## src/rtl/ifetch_queue_pkg.sv

```systemverilog
// Shared RV configuration for the instruction fetch queue: instruction width,
// NOP encoding and the fetch-alignment helper.
`ifndef XLEN
`define XLEN 32
`endif

package ifetch_queue_pkg;

  localparam int unsigned INSTR_W      = 32;
  localparam logic [INSTR_W-1:0] NOP_INSTR = 32'h0000_0013;
  localparam int unsigned FETCH_STRIDE = 4;

  // A fetch PC is misaligned when it is not on a 4-byte boundary.
  function automatic logic pc_misaligned(input logic [1:0] pc_lsb);
    return pc_lsb != 2'b00;
  endfunction

endpackage

```

## src/rtl/ifetch_queue_sync_fifo.sv

```systemverilog
// Synchronous FIFO with registered head, synchronous flush and a reset value
// for every storage slot so the head reads a defined word straight out of reset.
module sync_fifo #(
  parameter int unsigned      WIDTH      = 8,
  parameter int unsigned      DEPTH      = 2,
  parameter logic [WIDTH-1:0] RESET_DATA = '0
) (
  input  logic                   clk_i,
  input  logic                   reset_i,
  input  logic                   flush_i,
  input  logic                   push_i,
  input  logic [WIDTH-1:0]       data_i,
  input  logic                   pop_i,
  output logic                   valid_o,
  output logic [WIDTH-1:0]       data_o,
  output logic [$clog2(DEPTH):0] count_o
);

  localparam int unsigned PTR_W = $clog2(DEPTH);
  localparam int unsigned CNT_W = PTR_W + 1;

  logic [WIDTH-1:0] mem_q [DEPTH];
  logic [PTR_W-1:0] wr_ptr_q, wr_ptr_d;
  logic [PTR_W-1:0] rd_ptr_q, rd_ptr_d;
  logic [CNT_W-1:0] count_q, count_d;
  logic             push_en;
  logic             pop_en;

  // Pop only when something is held; push only when a slot is (or becomes) free.
  assign pop_en  = pop_i & (count_q != '0);
  assign push_en = push_i & ((count_q != CNT_W'(DEPTH)) | pop_en);

  always_comb begin
    wr_ptr_d = wr_ptr_q;
    rd_ptr_d = rd_ptr_q;
    count_d  = count_q;
    if (flush_i) begin
      wr_ptr_d = '0;
      rd_ptr_d = '0;
      count_d  = '0;
    end else begin
      if (push_en) wr_ptr_d = wr_ptr_q + PTR_W'(1);
      if (pop_en)  rd_ptr_d = rd_ptr_q + PTR_W'(1);
      case ({push_en, pop_en})
        2'b10:   count_d = count_q + CNT_W'(1);
        2'b01:   count_d = count_q - CNT_W'(1);
        default: count_d = count_q;
      endcase
    end
  end

  always_ff @(posedge clk_i) begin
    if (reset_i) begin
      wr_ptr_q <= '0;
      rd_ptr_q <= '0;
      count_q  <= '0;
      for (int unsigned i = 0; i < DEPTH; i++) begin
        mem_q[i] <= RESET_DATA;
      end
    end else begin
      wr_ptr_q <= wr_ptr_d;
      rd_ptr_q <= rd_ptr_d;
      count_q  <= count_d;
      if (push_en && !flush_i) begin
        mem_q[wr_ptr_q] <= data_i;
      end
    end
  end

  assign valid_o = (count_q != '0);
  assign data_o  = mem_q[rd_ptr_q];
  assign count_o = count_q;

endmodule

```

## src/rtl/ifetch_queue.sv

```systemverilog
// Instruction fetch front end: sequential PC generation against a combinational
// instruction memory, redirect handling and a small decoupling queue to decode.
`ifndef XLEN
`define XLEN 32
`endif

module ifetch_queue
  import ifetch_queue_pkg::*;
#(
  parameter int unsigned     XLEN         = `XLEN,
  parameter logic [XLEN-1:0] RESET_VECTOR = '0,
  parameter int unsigned     DEPTH        = 2
) (
  input  logic               clk,
  input  logic               reset,
  output logic [XLEN-1:0]    imem_addr,
  input  logic [INSTR_W-1:0] imem_instr,
  input  logic               redirect_valid,
  input  logic [XLEN-1:0]    redirect_pc,
  output logic               out_valid,
  input  logic               out_ready,
  output logic [XLEN-1:0]    out_pc,
  output logic [INSTR_W-1:0] out_instr,
  output logic               out_misaligned
);

  localparam int unsigned ENTRY_W = XLEN + INSTR_W + 1;
  localparam int unsigned CNT_W   = $clog2(DEPTH) + 1;
  localparam logic [ENTRY_W-1:0] RESET_ENTRY = {XLEN'(0), NOP_INSTR, 1'b0};

  typedef enum logic {
    RUN  = 1'b0,
    HALT = 1'b1
  } state_e;

  state_e            state_q, state_d;
  logic [XLEN-1:0]   fetch_pc_q, fetch_pc_d;
  logic              push_c;
  logic              pop_c;
  logic              misaligned_c;
  logic              head_valid;
  logic [ENTRY_W-1:0] head_entry;
  logic [ENTRY_W-1:0] push_entry;
  logic [CNT_W-1:0]  fifo_count;

  assign misaligned_c = pc_misaligned(fetch_pc_q[1:0]);
  assign pop_c        = head_valid & out_ready;
  assign push_entry   = {fetch_pc_q, imem_instr, misaligned_c};

  // Redirect wins over everything; a misaligned fetch is queued once then halts.
  always_comb begin
    state_d    = state_q;
    fetch_pc_d = fetch_pc_q;
    push_c     = 1'b0;
    if (redirect_valid) begin
      state_d    = RUN;
      fetch_pc_d = redirect_pc;
    end else begin
      case (state_q)
        RUN: begin
          if ((fifo_count < CNT_W'(DEPTH)) || pop_c) begin
            push_c = 1'b1;
            if (misaligned_c) begin
              state_d = HALT;
            end else begin
              fetch_pc_d = fetch_pc_q + XLEN'(FETCH_STRIDE);
            end
          end
        end
        HALT: begin
          push_c = 1'b0;
        end
        default: begin
          state_d = RUN;
        end
      endcase
    end
  end

  always_ff @(posedge clk) begin
    if (reset) begin
      state_q    <= RUN;
      fetch_pc_q <= RESET_VECTOR;
    end else begin
      state_q    <= state_d;
      fetch_pc_q <= fetch_pc_d;
    end
  end

  sync_fifo #(
    .WIDTH      (ENTRY_W),
    .DEPTH      (DEPTH),
    .RESET_DATA (RESET_ENTRY)
  ) u_queue (
    .clk_i   (clk),
    .reset_i (reset),
    .flush_i (redirect_valid),
    .push_i  (push_c),
    .data_i  (push_entry),
    .pop_i   (pop_c),
    .valid_o (head_valid),
    .data_o  (head_entry),
    .count_o (fifo_count)
  );

  assign imem_addr      = fetch_pc_q;
  assign out_valid      = head_valid;
  assign out_pc         = head_entry[ENTRY_W-1 -: XLEN];
  assign out_instr      = head_entry[INSTR_W:1];
  assign out_misaligned = head_entry[0];

endmodule

```

## config.mk

```make
export PLATFORM = asap7
export DESIGN_NAME = ifetch_queue
export DESIGN_NICKNAME = d
export VERILOG_FILES = /design/src/rtl/ifetch_queue_pkg.sv /design/src/rtl/ifetch_queue_sync_fifo.sv /design/src/rtl/ifetch_queue.sv
export SDC_FILE = /design/constraint.sdc
export NUM_CORES = 1
export LEC_CHECK = 0
export CAP_MARGIN = 10
export CORE_UTILIZATION = 55
export CORNER = TC
export DETAILED_ROUTE_END_ITERATION = 8
export DONT_BUFFER_PORTS = 1
export PLACE_DENSITY_LB_ADDON = 0.2
export SYNTH_ARGS = -nofsm -noshare
export SYNTH_HDL_FRONTEND = slang
export SYNTH_SLANG_ARGS = --single-unit
```

## constraint.sdc

```tcl
# times in ps, capacitances in fF
create_clock -name clk -period 300 [get_ports clk]
set_input_delay 30 -clock clk [delete_from_list [all_inputs] [get_ports clk]]
set_output_delay 30 -clock clk [all_outputs]
set_load 3 [all_outputs]
```

* After elaboration in Yosys (flattened, before gate mapping)
Memory sizes are Yosys's and may differ from the RTL's. A register that Yosys moved wholly into a read port is not among the register bits. Index checks and enable logic that the tools add are counted.
Storage, ports and cells: logic and storage cells 53, memories kept 1, memory bits (writable) 130, register bits 37, input port bits 68
Memories:
- u_queue.mem_q | depth 2, bits a word 65, read ports 1, clocked after Yosys merged registers in 1, wr ports 2, RTL line ifetch_queue_sync_fifo.sv:22 | logic [WIDTH-1:0] mem_q [DEPTH];
Operators by class: $add $sub $neg 5, reduce and logical (&&, ||, !) cells 10, multiplexer cells 21, bitwise logic cells 5, order comparisons 1, eq/ne operators 5
Operators by type and width (count):
- 32-bit two-way mux | 4
- 65-bit two-way mux | 1
- 65-bit OR reduction | 1
- 32-bit by 3-bit adder with 32-bit output (second input constant) | 1
- 1-bit two-way mux | 14
- 2-bit nonzero test | 4
- 2-bit != test (second input constant) | 3
- 2-bit one-hot mux with 2 select lines | 1
- 1-bit AND | 3
- 3-bit AND reduction | 1
- 1-bit adder (second input constant) | 2
- 2-bit by 1-bit adder with 2-bit output (second input constant) | 1
- 2-bit by 1-bit == test with 1-bit output (second input constant) | 1
- 2-bit == test (second input constant) | 1
- 2-bit < comparator (second input constant) | 1
- 1-bit one-hot mux with 2 select lines | 1
- 2-bit OR reduction | 1
- 2-bit by 1-bit subtractor with 2-bit output (second input constant) | 1
- 1-bit logical AND | 1
- 1-bit logical NOT | 1
- 1-bit logical OR | 1
- 1-bit inverter | 1
- 1-bit bitwise OR | 1

* Longest topological paths before layout
Gate-level depths: netlist of the first run.
word-level depth 13, mapped depth 8

* By module
From an unflattened synthesis of the first run, not the netlist that was laid out.
Unflattened totals: cell total of the unflattened synthesis 1044, area total of the unflattened synthesis 131.060 um^2
Modules (own cells, without submodules):
- sync_fifo | times used 1, area an instance 98.167 um^2, sequential area each 39.366 um^2, cells an instance 759
- ifetch_queue | times used 1, area an instance 32.892 um^2, sequential area each 9.623 um^2, cells an instance 285

* Worst setup path after synthesis of the first run
Ideal clock, no wire load.
path type reg2reg, start point reg fetch_pc_q[11], in the netlist imem_addr[11], end point reg fetch_pc_q[21], in the netlist imem_addr[21], path buffers 0, required time 294.3 ps, library setup time 5.7 ps, cell stages (with the launch flop) 6, arrival 305.9 ps, setup slack -11.6 ps, cells stage by stage DFFHQNx1 OR5x1 OR5x1 OR5x1 OA211x2 OA21x2
Between the ends: longest elaborated chain between the ends 5
Ends and longest elaborated chain:
- start, declared | RTL line ifetch_queue.sv:37 | logic [XLEN-1:0] fetch_pc_q, fetch_pc_d;
- start signal, assigned | RTL line ifetch_queue.sv:86 | fetch_pc_q <= fetch_pc_d;
- 32-bit by 3-bit adder with 32-bit output | RTL line ifetch_queue.sv:66 | fetch_pc_d = fetch_pc_q + XLEN'(FETCH_STRIDE);
- 32-bit two-way mux | RTL line ifetch_queue.sv:63 | if (misaligned_c) begin
- 32-bit two-way mux | RTL line ifetch_queue.sv:61 | if ((fifo_count < CNT_W'(DEPTH)) || pop_c) begin
- 32-bit two-way mux | RTL line ifetch_queue.sv:59 | case (state_q)
- 32-bit two-way mux | RTL line ifetch_queue.sv:55 | if (redirect_valid) begin
Every way passes these cells. The select of a mux whose other input is x is not followed. A chain may end at the register's enable or synchronous reset.

==> flow_summary_export.csv, run 1 <==
group,metric,value,unit
die,dieArea,273,um^2
sta,hold_viol_final,0,
sta,setup_slack,-8.28,ps
placed_design,dp_hpwl,1.75,mm
die,fp-row-count,53,
setup_path,worst_r2r_endpoint,"imem_addr[21]",
route,m3_length,1.56,mm
sta,finalCriticalPeriod,308,ps
sta,skew,5.95,ps
clock_tree,clkTransAtPathRegs,18,ps
sta,rsz0062_at_grt,"yes",
die,die_w,16.5,um
setup_path,cp_num_cells,5,
setup_path,regToRegStartpoint,"imem_addr[11]",
setup_path,cpPeakStageDelay,79,ps
die,start_util,55.9,%
sta,tns,-185,ps
clock_tree,clock_path_buffers,2,
setup_path,worst-setup-path-type,"reg -> out",
power,ir_worst_vdd,4.17,mV
power,p_leak,151,nW
layout,syn2layout_area_growth,29.4,%
route,routed_wirelength,3.01,mm
sta,max_clock_freq,3.24,GHz
clock_tree,cts_buffers,17,
logic_synthesis,synth_cell_types,28,
route,drtAntennaViolNets,0,
logic_synthesis,yosysWarnings,1,
placed_design,place_congestion,0.554,
sta,tightest_slew,192,ps
logic_synthesis,postSynthAreaPerCell,0.127,um^2
setup_path,critPathSlowestCell,"DFFHQNx3",
sta,whs,4.63,ps
sta,drv_slew,0,
outcome,violations,"setup timing",
worst_hold_path,hold_depth,4,
route,wl_m4,380,um
setup_path,end_kind,"primary output",
layout,n_antenna_cell,0,
clock_tree,cts_tree,"built",
clock_tree,cts.htree.levels,4,
setup_path,rrSetupSlack,6,ps
placed_design,place_inst,987,
worst_hold_path,hold_class,"in -> reg",
clock_tree,cts_root_buf,"BUFx4",
route,routed_via_density,7.30,
setup_path,required,270,ps
layout,instances_no_fill,1302,
die,core_area,207,um^2
route,drc,0,
logic_synthesis,seq_area_frac_synth,42.3,%
global_routing,grt_pass1_vias,8557,
die,pin_count,166,
setup_path,worst_r2r_path_depth,5,
setup_path,cp_max_fo,5,
layout,nets,1251,
setup_path,crit_arrival,278,ps
sta,setup_viol,43,
setup_path,path_buf_inv,3,
power,total_power,1.69,mW
global_routing,grt_start_max_net_pins,79,
route,drt_iter0_drc,231,
logic_synthesis,syn_nets,982,
outcome,status,"finished, violations left",
setup_path,cp-endpoint,"out_pc[12]",
global_routing,grt_pass1_wl,4.15,mm
logic_synthesis,ys_seq_elements,168,
global_routing,grt-ovfl-total,0,
clock_tree,worstSkewPairLatency,85,ps
sta,slew_headroom,39.9,%
global_routing,grt_usage,11.9,%
placed_design,portBuffers,0,
layout,drive_gt1_share,47.3,%
route,wirelength_m2,965,um
flow_run,maxCapViolations,0,
logic_synthesis,syn_inst,914,
setup_path,critPathLaunchType,"flip-flop",
route,drt_first_pass_iters,4,
clock_tree,clkSinkCount,168,
logic_synthesis,synthesis.area,116,um^2
setup_path,crit_family,"flip-flops",
route,num_vias,9499,
setup_path,cp_cell_sequence,"BUFx6f, BUFx3, BUFx16f, NAND2x1, OA21x2",
die,die_h,16.5,um
layout,post-route-util,72.4,%
route,post_drt_wl_per_cell,2.31,um
sta,finalCritPeriodShare,103,%
power,power_density,11300,nW/um^2
## final cells by class
cell class                      instances  area (um^2)
Multi-Input combinational cell        524         56.5
Clock inverter                         10         1.72
Timing Repair Buffer                  334         28.6
Fill cell                             932         57.2
Clock buffer                           22         4.87
Sequential cell                       168         49.0
Tap cell                              106         3.09
Inverter                              138         6.05
## per-layer routing
| layer | global-route usage (%) | share of wire [%] | up-vias |
|---|---|---|---|
| M1 | - | - | 3598 |
| M2 | 24.1 | 32 | 5064 |
| M3 | 26.0 | 52 | 723 |
| M4 | 4.54 | 13 | 114 |
| M5 | 3.18 | 3.5 | 0 |
| M6 | 0 | 0 | 0 |
| M7 | 0 | 0 | - |
## worst min path at each step
stage / from / endpoint
after floorplan: imem_instr[0] / u_queue.mem_q[0][1]
after global placement: reset / imem_addr[24]
after detailed placement: reset / imem_addr[24]
after CTS: redirect_pc[24] / imem_addr[24]
after global routing: imem_instr[16] / u_queue.mem_q[1][17]
final: redirect_pc[28] / imem_addr[28]
## per-stage QoR
stage | cell area, um^2 | setup WS (ps)
finish | 150 | -8.28
floorplan | 116 | -2.78
global route | 150 | -18.0
detailed placement | 118 | 9.27
CTS | 139 | -1.70
global placement | 118 | 11.4
## worst min-delay path, stage by stage
cell	delay, ps
BUFx2	15
INVx1	8
AOI211x1	17
OA211x2	33
## where the power goes
group	leakage (nW)	total [mW]	internal, mW	switching, mW
Combinational	105	0.307	0.149	0.158
Sequential	37.4	0.735	0.709	0.0253
Clock	8.78	0.648	0.364	0.284
## synthesized netlist by cell type
library cell,n,area share [%]
NOR3x1,1,0.14
OR4x2,1,0.10
OAI22x1,33,4.2
AND5x1,1,0.10
OR4x1,14,1.2
AO21x1,48,3.6
BUFx2,79,5.0
AND3x1,18,1.4
AO22x1,31,3.5
OR3x1,55,4.2
NOR2x1,8,0.60
OAI21x1,46,4.6
AND2x2,14,1.1
INVx1,138,5.2
AOI22x1,3,0.38
OA211x2,9,0.91
BUFx3,3,0.23
OR5x1,8,0.81
BUFx6f,1,0.13
XNOR2x2,12,1.7
OA21x2,111,9.8
AO32x1,11,1.1
DFFHQNx1,168,42
OR2x2,17,1.3
AOI21x1,6,0.60
AOI211x1,1,0.15
NAND2x1,76,5.7
BUFx4f,1,0.10
## kinds of logic after synthesis
| logic type | Yosys count | synth area share (%) |
|---|---|---|
| compound gates | 299 | 28.8 |
| xor+xnor | 12 | 1.66 |
| buf+inv | 222 | 10.6 |
| flops | 168 | 42.3 |
| simple gates | 213 | 16.6 |
## layout by cell type, fill, tap and decap left out, types with 11 or more instances in the layout
cell	instances
XNOR2x2	12
DFFHQNx1	167
AO21x1	48
BUFx3	49
OR3x1	55
OAI21x1	46
BUFx2	261
OR2x2	17
AND3x1	18
AO22x1	31
OR4x1	14
BUFx10	20
OAI22x1	33
NAND2x1	42
AO32x1	11
NAND2x2	34
INVx1	137
AND2x2	14
OA21x2	111
## repair_timing
| item | in CTS | in global routing |
|---|---|---|
| hold buffers | 205 | 55 |
| gates cloned | 0 | 14 |
| setup buffers | 0 | 9 |
| pin swaps | 0 | 19 |
| hold endpoints to repair | 133 | 77 |
| resized for setup | 6 | 54 |
| endpoints found under the setup margin | 50 | 60 |
## state kept, by name (all words and copies together), names as in the netlist, named ones only
register	flops
u_queue.count_o	2
imem_addr	32
state_q	1
u_queue.wr_ptr_q	1
u_queue.mem_q	130
u_queue.rd_ptr_q	1
No activity file was read; power rests on OpenSTA's default activity.
==> inputs of run 2 (changes only) <==
--- a/config.mk
+++ b/config.mk
@@ -6,4 +6,5 @@
 export NUM_CORES = 1
 export LEC_CHECK = 0
+export ABC_AREA = 0
 export CAP_MARGIN = 10
 export CORE_UTILIZATION = 55
==> constraint.sdc (replaced) <==
# times in ps, capacitances in fF
create_clock -name clk -period 300 [get_ports clk]
set_input_delay 60 -clock clk [delete_from_list [all_inputs] [get_ports clk]]
set_output_delay 60 -clock clk [all_outputs]
set_load 3 [all_outputs]
==> run 2 against run 1 <==
Against the previous run: the run still ends with setup timing unresolved; largest power group unchanged; utilization fell by 6.4 points; die area did not move; register-to-register slack improved by 2 ps; critical path depth fell by 1; worst hold slack got worse by 2.0 ps; first-iteration DRC count fell by 36%; sequential power barely moved; critical endpoint is now out_instr[10].
==> flow_summary_export.csv, run 2 (synthesis gave the netlist of run 1 again) <==
group,metric,value,unit
power,total_power,1.57,mW
layout,syn2layout_area_growth,17.9,%
global_routing,grt_usage,12.0,%
global_routing,grt_start_max_net_pins,52,
clock_tree,cts.htree.levels,4,
sta,tns,-1705,ps
clock_tree,clock_path_buffers,2,
setup_path,worst_r2r_path_depth,6,
sta,finalCriticalPeriod,331,ps
clock_tree,cts_tree,"built",
flow_run,maxCapViolations,0,
sta,skew,8.51,ps
setup_path,rrSetupSlack,9,ps
sta,tightest_slew,145,ps
placed_design,portBuffers,0,
route,routed_via_density,7.55,
route,post_drt_wl_per_cell,2.36,um
setup_path,cp_max_fo,27,
route,num_vias,8802,
power,power_density,11500,nW/um^2
setup_path,worst-setup-path-type,"reg -> out",
layout,largest_reg_flops,130,
setup_path,path_buf_inv,2,
global_routing,grt_pass1_wl,4.13,mm
setup_path,required,240,ps
outcome,violations,"setup timing",
placed_design,place_congestion,0.557,
global_routing,grt_pass1_vias,8171,
layout,layout_common_cells,"DFFHQNx1, INVx1, BUFx2",
setup_path,regToRegStartpoint,"imem_addr[2]",
worst_hold_path,hold_depth,3,
global_routing,grt-ovfl-total,0,
die,die_h,16.5,um
sta,slew_headroom,54.6,%
route,routed_wirelength,2.75,mm
layout,post-route-util,66.0,%
sta,rsz0062_at_grt,"yes",
route,drt_first_pass_iters,4,
setup_path,cp_cell_sequence,"BUFx3, BUFx10, NAND2x1, OA21x2",
sta,max_clock_freq,3.02,GHz
route,drtAntennaViolNets,0,
worst_hold_path,worstHoldStart,"redirect_pc[11]",
layout,n_antenna_cell,0,
worst_hold_path,holdPathEnd,"imem_addr[11]",
clock_tree,worstSkewPairLatency,87,ps
setup_path,crit_family,"flip-flops",
sta,finalCritPeriodShare,110,%
sta,drv_slew,0,
clock_tree,clkTransAtPathRegs,17,ps
setup_path,worst_r2r_endpoint,"imem_addr[15]",
placed_design,dp_hpwl,1.77,mm
setup_path,critPathLaunchType,"flip-flop",
sta,hold_viol_final,0,
sta,setup_viol,65,
route,drc,0,
die,die_w,16.5,um
power,ir_worst_vdd,4.59,mV
worst_hold_path,hold_class,"in -> reg",
layout,nets,1115,
layout,layout_commonest_cell,"DFFHQNx1",
power,p_leak,133,nW
die,start_util,55.9,%
setup_path,cpPeakStageDelay,75,ps
setup_path,crit_arrival,271,ps
setup_path,end_kind,"primary output",
setup_path,critPathSlowestCell,"DFFHQNx3",
die,pin_count,166,
sta,setup_slack,-31.3,ps
outcome,status,"finished, violations left",
clock_tree,clkSinkCount,168,
layout,regMostFlops,"u_queue.mem_q",
clock_tree,cts_buffers,17,
die,fp-row-count,53,
clock_tree,cts_root_buf,"BUFx4",
layout,drive_gt1_share,39.1,%
die,dieArea,273,um^2
route,drt_iter0_drc,148,
die,core_area,207,um^2
run 2: cell types whose count changed in the layout (fill, tap and decap cells not counted), moves of 2 or more:
cell	delta
BUFx10	+2
BUFx12f	+2
BUFx6f	-5
BUFx24	-4
NAND2x1	+16
BUFx2	-125
BUFx8	-2
INVx3	+2
BUFx16f	-3
NAND2x2	-16
run 2: area by class of cell:
cell class	instances	area, um^2
clock buffer	22	4.13
clock inverter	10	1.41
fill	1023	70.5
inverter	138	6.05
multi-input combinational	524	55.7
sequential	168	49.0
tap	106	3.09
timing repair buffer	198	17.3
run 2: where the power goes:
part           total [mW]  leakage, nW  switching, mW  internal (mW)
combinational       0.267         87.9          0.145          0.122
clock               0.567         7.32          0.267          0.301
sequential          0.733         37.4         0.0233          0.710
total                1.57          133          0.435           1.13
run 2: worst min-delay path: cells and delay by family:
kind               cells  cell delay, ps
AOI/OAI and AO/OA      2              31
and+or+nand+nor        1              10
run 2: how the worst max path moves through the flow:
stage / endpoint / slack (ps) / startpoint / cells past startpoint
2_1_floorplan: imem_addr[21] / -3 / imem_addr[10] / 6
3_5_place_dp: imem_addr[23] / 6 / imem_addr[11] / 5
5_1_grt: out_instr[12] / -41 / flip-flop / 4
6_report: out_instr[10] / -31 / flip-flop / 4
3_3_place_gp: imem_addr[23] / 8 / imem_addr[11] / 5
4_1_cts: out_pc[23] / -26 / flip-flop / 4
run 2: metrics by stage:
stage | instance area [um^2] | cells | hold WS, ps | setup slack, ps
final | 137 | 1166 | 2.66 | -31.3
after global placement | 118 | 989 | 53.8 | 8.34
after floorplan | 116 | 914 | 52.7 | -2.78
after CTS | 135 | 1157 | 0.0715 | -25.6
after global routing | 137 | 1166 | 0.157 | -40.6
after detailed placement | 118 | 989 | 54.3 | 6.42
run 2: what timing repair did:
action                                  in CTS  in global routing
gates cloned                                 4                  4
hold endpoints to repair                   126                  8
endpoints found under the setup margin      65                 71
hold buffers                               130                  4
pin swaps                                    0                  4
gates resized for setup                     17                 20
setup buffers                                2                  1
run 2: per-layer routing:
layer | share of wire, % | global-route usage (%) | routed length, um
M7 | 0 | 0 | 0
M2 | 33 | 26.0 | 913
M3 | 49 | 25.1 | 1350
M6 | 0 | 0 | 0
M5 | 3.5 | 2.84 | 96
M4 | 14 | 4.57 | 395
==> inputs of run 3 (changes only) <==
- SKIP_CTS_REPAIR_TIMING: default -> 1
==> run 3 against run 2 <==
Against the previous run: the flow still finishes with violations (setup timing); final cell count is 0.69% lower; first-iteration DRC count rose by 11%; die area unchanged; non-clock buffer count down 8; critical path type unchanged.
==> flow_summary_export.csv, run 3 (synthesis gave the netlist of run 1 again) <==
group,metric,value,unit
outcome,status,"finished, violations left",
outcome,violations,"setup timing",
clock_tree,cts.htree.levels,4,
die,dieArea,273,um^2
power,ir_worst_vdd,4.44,mV
setup_path,required,240,ps
worst_hold_path,hold_class,"in -> reg",
sta,rsz0062_at_grt,"yes",
die,pin_count,166,
layout,nets,1107,
power,p_sw_share,27.7,%
setup_path,crit_arrival,275,ps
layout,n_antenna_cell,0,
setup_path,cp_max_fo,5,
global_routing,grt_start_max_net_pins,77,
placed_design,place_congestion,0.557,
layout,largest_reg_flops,130,
clock_tree,clock_path_buffers,2,
sta,hold_viol_final,0,
power,p_switching,433,uW
layout,instances_no_fill,1158,
route,num_vias,8824,
clock_tree,cts_tree,"built",
sta,finalCritPeriodShare,112,%
clock_tree,clkTransAtPathRegs,17,ps
global_routing,grt_usage,11.1,%
sta,skew,7.16,ps
sta,tightest_slew,171,ps
placed_design,dpl_worst_slack,6.42,ps
sta,drv_slew,0,
sta,max_clock_freq,2.99,GHz
placed_design,dp_hpwl,1.77,mm
route,drtAntennaViolNets,0,
placed_design,portBuffers,0,
clock_tree,cts_buffers,17,
global_routing,grt-ovfl-total,0,
sta,slew_headroom,46.5,%
flow_run,maxCapViolations,0,
layout,post-route-util,66.2,%
power,p_leak,136,nW
setup_path,end_kind,"primary output",
power,p_int,1.13,mW
die,die_w,16.5,um
layout,syn2layout_area_growth,18.3,%
sta,setup_slack,-34.7,ps
placed_design,place_area,118,um^2
layout,stdcell_area,137,um^2
setup_path,critPathLaunchType,"flip-flop",
layout,regMostFlops,"u_queue.mem_q",
layout,drive_gt1_share,38.2,%
route,routed_via_density,7.62,
route,post_drt_wl_per_cell,2.40,um
die,core_area,207,um^2
layout,layout_common_cells,"DFFHQNx1, INVx1, BUFx2",
global_routing,grt_pass1_vias,7446,
die,die_h,16.5,um
route,drc,0,
power,seqPwrFrac,46.8,%
route,routed_wirelength,2.77,mm
clock_tree,cts_root_buf,"BUFx4",
setup_path,worst-setup-path-type,"reg -> out",
die,start_util,55.9,%
clock_tree,clkSinkCount,168,
global_routing,grt_pass1_wl,3.79,mm
layout,layout_commonest_cell,"DFFHQNx1",
power,power_density,11400,nW/um^2
placed_design,place_inst,989,
sta,tns,-1881,ps
sta,setup_viol,65,
power,pwr-share-clk,36.2,%
route,drt_first_pass_iters,4,
power,combPwrFrac,17.0,%
clock_tree,worstSkewPairLatency,86,ps
sta,finalCriticalPeriod,335,ps
route,drt_iter0_drc,164,
die,fp-row-count,53,
## run 3: worst max-delay path, cell delays in order, from the launching register on
cell	delay (ps)
DFFHQNx3	73
BUFx6f	26
BUFx6f	20
BUFx16f	24
NAND2x1	10
OA21x2	30
## run 3: per-layer routing
metal	part of all wire, %	wire [um]	global-route usage (%)
M4	14	380	5.57
M2	34	936	22.7
M3	49	1360	22.5
M6	0	0	0
M5	3.5	97	3.45
M7	0	0	0
## run 3: power by group through the flow
stage	Sequential (mW)	Combinational (mW)	Clock, mW
floorplan	0.754	0.198	0
CTS	0.733	0.221	0.570
global placement	0.754	0.217	0
global route	0.734	0.276	0.588
detailed placement	0.755	0.220	0
finish	0.733	0.266	0.567
## run 3: area by class of cell
class | instances | area, um^2
clock inverter | 10 | 1.41
sequential | 168 | 49.0
tap | 106 | 3.09
timing repair buffer | 190 | 18.0
multi-input combinational | 524 | 55.4
fill | 988 | 70.0
inverter | 138 | 6.05
clock buffer | 22 | 4.13
## run 3: path summary, 6_finish.rpt
check,from,endpoint,slack [ps],depth (start not counted)
max,flip-flop,out_instr[26],-35,5
min,redirect_pc[11],imem_addr[11],2,3
max reg2reg,imem_addr[2],imem_addr[15],8,6
min reg2reg,u_queue.mem_q[0][37],u_queue.mem_q[0][37],54,1
## run 3: stage by stage
step,hold slack (ps),power [mW]
2_1_floorplan,52.7,0.951
3_3_place_gp,53.8,0.971
3_5_place_dp,54.3,0.975
4_1_cts,-26.8,1.52
5_1_grt,0.158,1.60
6_report,2.48,1.57
